===== src/rtl/wb_l1_cache.sv =====
// Direct-mapped, write-back, write-allocate L1 cache with 16-byte lines.
// Wishbone slave toward the CPU and wishbone master toward memory; every transfer moves a whole line.
module wb_l1_cache #(
  parameter int NUM_SETS = 8
) (
  input  logic         clk,
  input  logic         rst,
  input  logic [11:0]  cpu_adr,
  input  logic [127:0] cpu_dat_m,
  output logic [127:0] cpu_dat_s,
  input  logic [15:0]  cpu_sel,
  input  logic         cpu_stb,
  input  logic         cpu_cyc,
  input  logic         cpu_we,
  output logic         cpu_ack,
  output logic         cpu_rty,
  output logic [11:0]  mem_adr,
  output logic [127:0] mem_dat_m,
  input  logic [127:0] mem_dat_s,
  output logic [15:0]  mem_sel,
  output logic         mem_stb,
  output logic         mem_cyc,
  output logic         mem_we,
  input  logic         mem_ack
);
  localparam int IDX = $clog2(NUM_SETS);
  localparam int TAG = 12 - IDX;

  localparam logic [1:0] IDLE  = 2'd0;
  localparam logic [1:0] CHECK = 2'd1;
  localparam logic [1:0] WB    = 2'd2;
  localparam logic [1:0] FILL  = 2'd3;

  logic [1:0]          state;
  logic [11:0]         req_adr;
  logic [127:0]        req_dat_m;
  logic [15:0]         req_sel;
  logic                req_we;
  logic [NUM_SETS-1:0] valid;
  logic [NUM_SETS-1:0] dirty;
  logic [TAG-1:0]      tag_mem  [NUM_SETS];
  logic [127:0]        data_mem [NUM_SETS];

  logic [IDX-1:0] idx;
  logic [TAG-1:0] req_tag;
  logic [127:0]   line;
  logic [127:0]   merged;
  logic           hit;

  assign idx     = req_adr[IDX-1:0];
  assign req_tag = req_adr[11:IDX];
  assign line    = data_mem[idx];
  assign hit     = valid[idx] && (tag_mem[idx] == req_tag);

  // NOTE: every always_comb output gets a default first, so no path can infer a latch.
  always_comb begin
    merged = line;
    for (int b = 0; b < 16; b++) begin
      if (req_sel[b]) merged[8*b +: 8] = req_dat_m[8*b +: 8];
    end
  end

  // NOTE: sequential state uses non-blocking assignments so every register sees pre-edge values.
  always_ff @(posedge clk) begin
    if (rst) begin
      state <= IDLE;
      valid <= '0;
      dirty <= '0;
    end else begin
      case (state)
        IDLE: begin
          if (cpu_stb && cpu_cyc) state <= CHECK;
        end
        CHECK: begin
          if (hit) begin
            if (req_we) dirty[idx] <= 1'b1;
            state <= IDLE;
          end else if (valid[idx] && dirty[idx]) begin
            state <= WB;
          end else begin
            state <= FILL;
          end
        end
        WB: begin
          if (mem_ack) begin
            dirty[idx] <= 1'b0;
            state      <= FILL;
          end
        end
        FILL: begin
          if (mem_ack) begin
            valid[idx] <= 1'b1;
            dirty[idx] <= 1'b0;
            state      <= CHECK;
          end
        end
        default: state <= IDLE;
      endcase
    end
  end

  // NOTE: tag/data arrays and request registers carry no reset; valid bits gate any use of them.
  always_ff @(posedge clk) begin
    if (!rst) begin
      if (state == IDLE && cpu_stb && cpu_cyc) begin
        req_adr   <= cpu_adr;
        req_dat_m <= cpu_dat_m;
        req_sel   <= cpu_sel;
        req_we    <= cpu_we;
      end
      if (state == CHECK && hit && req_we) data_mem[idx] <= merged;
      if (state == FILL && mem_ack) begin
        data_mem[idx] <= mem_dat_s;
        tag_mem[idx]  <= req_tag;
      end
    end
  end

  // Write hits return the pre-merge line; the merge lands on the same edge the ack completes.
  always_comb begin
    cpu_ack   = (state == CHECK) && hit;
    cpu_dat_s = cpu_ack ? line : '0;
    mem_stb   = (state == WB) || (state == FILL);
    mem_we    = (state == WB);
    mem_adr   = (state == WB) ? {tag_mem[idx], idx} : req_adr;
    mem_dat_m = line;
  end

  assign cpu_rty = 1'b0;
  assign mem_cyc = mem_stb;
  assign mem_sel = 16'hFFFF;

endmodule

===== config.mk =====
export PLATFORM = asap7
export DESIGN_NAME = wb_l1_cache
export DESIGN_NICKNAME = d
export VERILOG_FILES = /design/src/rtl/wb_l1_cache.sv
export SDC_FILE = /design/constraint.sdc
export NUM_CORES = 1
export LEC_CHECK = 0
export BUFFER_PORTS_ARGS = -buffer_cell BUFx2_ASAP7_75t_R
export CORE_MARGIN = 2
export CORE_UTILIZATION = 50
export CORNER = BC
export CTS_CLUSTER_DIAMETER = 10
export DETAILED_ROUTE_END_ITERATION = 7
export PLACE_DENSITY = 0.75
export SYNTH_ARGS = -nofsm -noshare
export SYNTH_HDL_FRONTEND = slang
export SYNTH_SLANG_ARGS = --single-unit

===== constraint.sdc =====
# times in ps, capacitances in fF
create_clock -name clk -period 430 [get_ports clk]
set_input_delay 86 -clock clk [delete_from_list [all_inputs] [get_ports clk]]
set_output_delay 86 -clock clk [all_outputs]
set_load 5 [all_outputs]

# After elaboration in Yosys (flattened, before gate mapping)
# Memory sizes are Yosys's and may differ from the RTL's. A register that Yosys moved wholly into a read port is not among the register bits.
# Index checks and enable logic that the tools add are counted.
[op_classes]
magnitude_cmp = 2
eq_ne = 10
muxes = 43
n_bitwise = 6
reduce_logical = 17
[op_table]
columns = ["op", "n"]
rows = [
  ["$mux 128", 2],
  ["$mux 8", 19],
  ["$or 8x8->8", 2],
  ["$pmux 8 s2", 1],
  ["$mux 12", 1],
  ["$mux 1", 10],
  ["$eq 9x9->1", 1],
  ["$logic_and 1x1->1", 9],
  ["$and 8x8->8", 1],
  ["$mux 2", 4],
  ["$ne 2x2->1 const B", 4],
  ["$not 8->8", 1],
  ["$pmux 2 s4", 1],
  ["$bmux 1 s3", 2],
  ["$mux 3", 2],
  ["$eq 2x2->1 const B", 2],
  ["$lt 3x4->1 const B", 1],
  ["$ne 2x1->1 const B", 2],
  ["$reduce_and 2->1", 2],
  ["$reduce_and 4->1", 1],
  ["$demux 1 s3", 1],
  ["$ge 3x1->1 const B", 1],
  ["$reduce_and 3->1", 1],
  ["$eq 2x1->1 const B", 1],
  ["6 further kinds", 6],
]
[word_totals]
ff_bits = 175
mem_bits_rw = 1096
in_bits = 290
output_inout_bits = 289
mem_count = 2
[mem_list]
columns = ["memory", "depth", "width", "read_ports", "rd_ports_with_merged_regs", "wr", "line", "source"]
rows = [
  ["data_mem", 8, 128, 1, 1, 1, "42", "logic [127:0] data_mem [NUM_SETS];"],
  ["tag_mem", 8, 9, 1, 1, 1, "41", "logic [TAG-1:0] tag_mem [NUM_SETS];"],
]

# Logic depth before layout (Yosys ltp)
[depth]
depth_word = 9
mapped_depth = 14
ltp_nobuf = 8

# Least setup slack after synthesis
# Ideal clock, no wire load.
[synth_timing]
path_type = "reg-to-output"
start = "register with a tool-made name"
end = "output cpu_dat_s[0]"
t_arrival_ps = 280.5
required_ps = 344.0
path_slack_ps = 63.5
stages_incl_launch_ff = 12
path_buffers = 4
cell_sequence = "DFFHQNx1 BUFx6f BUFx12f NAND2x1 OA211x2 OR3x1 NAND3x1 AND5x1 AND5x1 BUFx2 BUFx2 AND2x2"
[synth_lines]
columns = ["item", "line", "source"]
rows = [
  ["end, declared", "10", "output logic [127:0] cpu_dat_s,"],
]

==> reports/results.txt <==
Status: finished, violations left
Failing checks: negative setup slack
M3 Wirelength: 12600 um
Clock Latency Late Sink: 83 ps
R2r endpoint: data_mem[5][87]
Max-slew violations: 0
CP Cell Sequence: BUFx6f -> BUFx3 -> BUFx8 -> BUFx3 -> OA211x2 -> OR3x1 -> OA21x2 -> AND2x2 -> BUFx6f
Initial DRC count: 1750
Max-slew headroom: 9.98%
Depth of the CTS H-tree: 3
Worst Skew: 11.1 ps
R2R Setup Slk: 0.9 ps
Routed M4 length: 4160 um
Num ports: 579
Post-synth top flop: DFFHQNx1
Final period util: 119%
CP max-delay cell: BUFx3
Hold WC Path Type: in -> reg
Power Density: 17900 nW/um^2
CP top delay family: buffers and inverters
# fillers: 8718
Worst hold start: cpu_sel[5]
WL final: 26800 um
CP startpoint kind: flip-flop
CTS max path bufs: 3
DRC violations left: 0
Total congestion overflow: 0
Unrepaired setup endpoints after global routing: yes
WHS Path Cells: 2
Final WS setup: -81.1 ps
Fin Hold WS: 18.1 ps
Setup tns final: -10789 ps
Sw Ratio: 34.3%
Area contributors post-synth: DFFHQNx1 (40%), AO22x1 (9.9%), AND2x2 (6.8%)
Area leader, netlist: DFFHQNx1
Tmin final: 511 ps
CTS tree: done
Chip width: 46.9 um
Avg Cell Area, Syn: 0.126 um^2
Final hold viol count: 0
Share of flip-flops with an asynchronous set or reset: 0%
Finished Layout Cells: 8002
Clock power share: 24.4%
CP Class: reg -> out
PortBufs: 561
Core Area: 1830 um^2
Die Y: 46.9 um
Die area: 2200 um^2
Max Cap Viol: 0
Min-Delay Endpoint: req_sel[5]
Via count: 71000
Max incr delay on CP: 58 ps
FF-to-FF path depth: 12
Drt pass-1 iters: 5
GPL Wtd Cong: 0.580
Worst-Margin Slew: 288 ps
Total clock buffers created by CTS: 72
Gate power share: 41.9%
Hpwl dp: 16500 um
Gr usage total: 13.5%
Multi-input gate area: 461 um^2
Cell count after placement: 7773
Synth Warn #: 1
Worst vdd ir: 0.00857 V
Wire length on M2: 9260 um
Peak Freq: 1.96 GHz
Final setup vio count: 256
Vias per cell: 8.88
Vias in the first global route: 61300
Number of diodes: 0
Root buffer cell: BUFx16f
Flop pwr share: 33.7%
Count leader, synth: DFFHQNx1
Worst path arrival time: 425 ps
Internal power: 12000 uW
Clock Sinks: 1274
Final net count: 7841
Global-route wire length before repair: 37500 um
Top post-synthesis cells by count: DFFHQNx1 (1274), INVx1 (830), AND2x2 (714), AO22x1 (692), BUFx2 (655)
Crit path required time: 344 ps
Pin count of the biggest net entering global routing: 99
Yosys top cell area share: 40.4%
Crit end category: primary output
Std cell rows: 158
Sequential area share after synthesis: 40.4%
Leak pwr: 0.696 uW
Synth cell types: 38
Initial Utilization: 50.4%
Clock transition at path regs: 16 ps
Worst Path Buf+Inv: 5
Cell count after synthesis: 7286
Mapped cell area: 920 um^2
Storage element area: 372 um^2
Area Overhead vs Synth: 10.5%
Max Fanout on Critical Path: 50
Flops & latches, synth: 1274
Psw: 6230 uW
Final ANT Viol Nets: 0
Per-cell routed wire length: 3.35 um
Share of layout cells above drive strength 1: 36.0%
## per-layer routing
metal	track usage [%]	share of wire (%)
M4	4.22	15
M6	0	0.015
M3	26.9	47
M7	0	0
M5	2.52	3.0
M2	32.1	35
## what timing repair did
action / 4_1_cts / 5_1_grt
hold buffers: 0 / 0
gates resized for setup: 198 / 356
pin swaps: 8 / 57
setup buffers: 19 / 26
gates cloned: 8 / 47
endpoints found under the setup margin: 257 / 257
## power by group through the flow
stage / Clock [uW] / Sequential (uW) / Combinational, uW
finish: 4440 / 6130 / 7620
global route: 4560 / 6160 / 7880
CTS: 4430 / 6140 / 7090
detailed placement: 0 / 6280 / 6990
global placement: 0 / 6280 / 6950
floorplan: 0 / 6150 / 5840
## state kept, by name, indices dropped and copies added, names as in the netlist, named ones only
name,flops
req_we,1
valid,8
req_adr,12
state,2
req_sel,16
data_mem,1024
dirty,8
tag_mem,72
req_dat_m,128
## kinds of logic after synthesis
logic type | Yosys count | share of synthesized area [%]
AOI/OAI and AO/OA | 2382 | 29.7
and+or+nand+nor | 2098 | 20.0
buffers and inverters | 1529 | 9.81
DFF | 1274 | 40.4
other | 2 | 0.00951
xor gates and xnor gates | 1 | 0.0174
## placed cells by master, fill, tap and decap left out, drive strengths merged, types with 8 or more instances in the layout
| cell type | n |
|---|---|
| OR3 | 281 |
| OA21 | 447 |
| AO21 | 436 |
| AND2 | 714 |
| OAI21 | 12 |
| OR2 | 8 |
| INV | 846 |
| OR4 | 9 |
| NAND2 | 497 |
| AO22 | 812 |
| AO31 | 8 |
| BUF | 980 |
| NOR2 | 528 |
| CKINVDC | 8 |
| AND3 | 48 |
| AO32 | 217 |
| AOI21 | 34 |
| TIEHI | 16 |
| OA211 | 403 |
| DFFHQN | 1274 |
## stage by stage
stage / cell area [um^2] / setup WS [ps] / power (uW) / util, %
finish: 1020 / -81.1 / 18200 / 55.7
global route: 1020 / -80.0 / 18600 / 55.7
CTS: 996 / -61.2 / 17700 / 54.5
detailed placement: 945 / 16.9 / 13300 / 51.8
global placement: 945 / 19.1 / 13200 / 51.8
floorplan: 921 / 63.5 / 12000 / -
## worst max path at each step
stage | start | slack [ps] | to | cells past startpoint
floorplan | flip-flop | 64 | cpu_dat_s[0] | 11
global placement | flip-flop | 19 | cpu_dat_s[80] | 11
detailed placement | flip-flop | 17 | cpu_dat_s[78] | 10
CTS | flip-flop | -61 | cpu_dat_s[31] | 12
global route | flip-flop | -80 | cpu_dat_s[55] | 9
finish | flip-flop | -81 | cpu_dat_s[62] | 9
## layout make-up
| class | instances | share of cell area [%] |
|---|---|---|
| clock buffer | 108 | 3.75 |
| clock inverter | 21 | 0.399 |
| inverter | 833 | 3.62 |
| multi-input combinational | 4481 | 45.4 |
| sequential | 1274 | 36.5 |
| tap | 396 | 1.14 |
| tie | 17 | 0.0731 |
| timing repair buffer | 872 | 9.12 |
(Power assumes the default switching activity.)
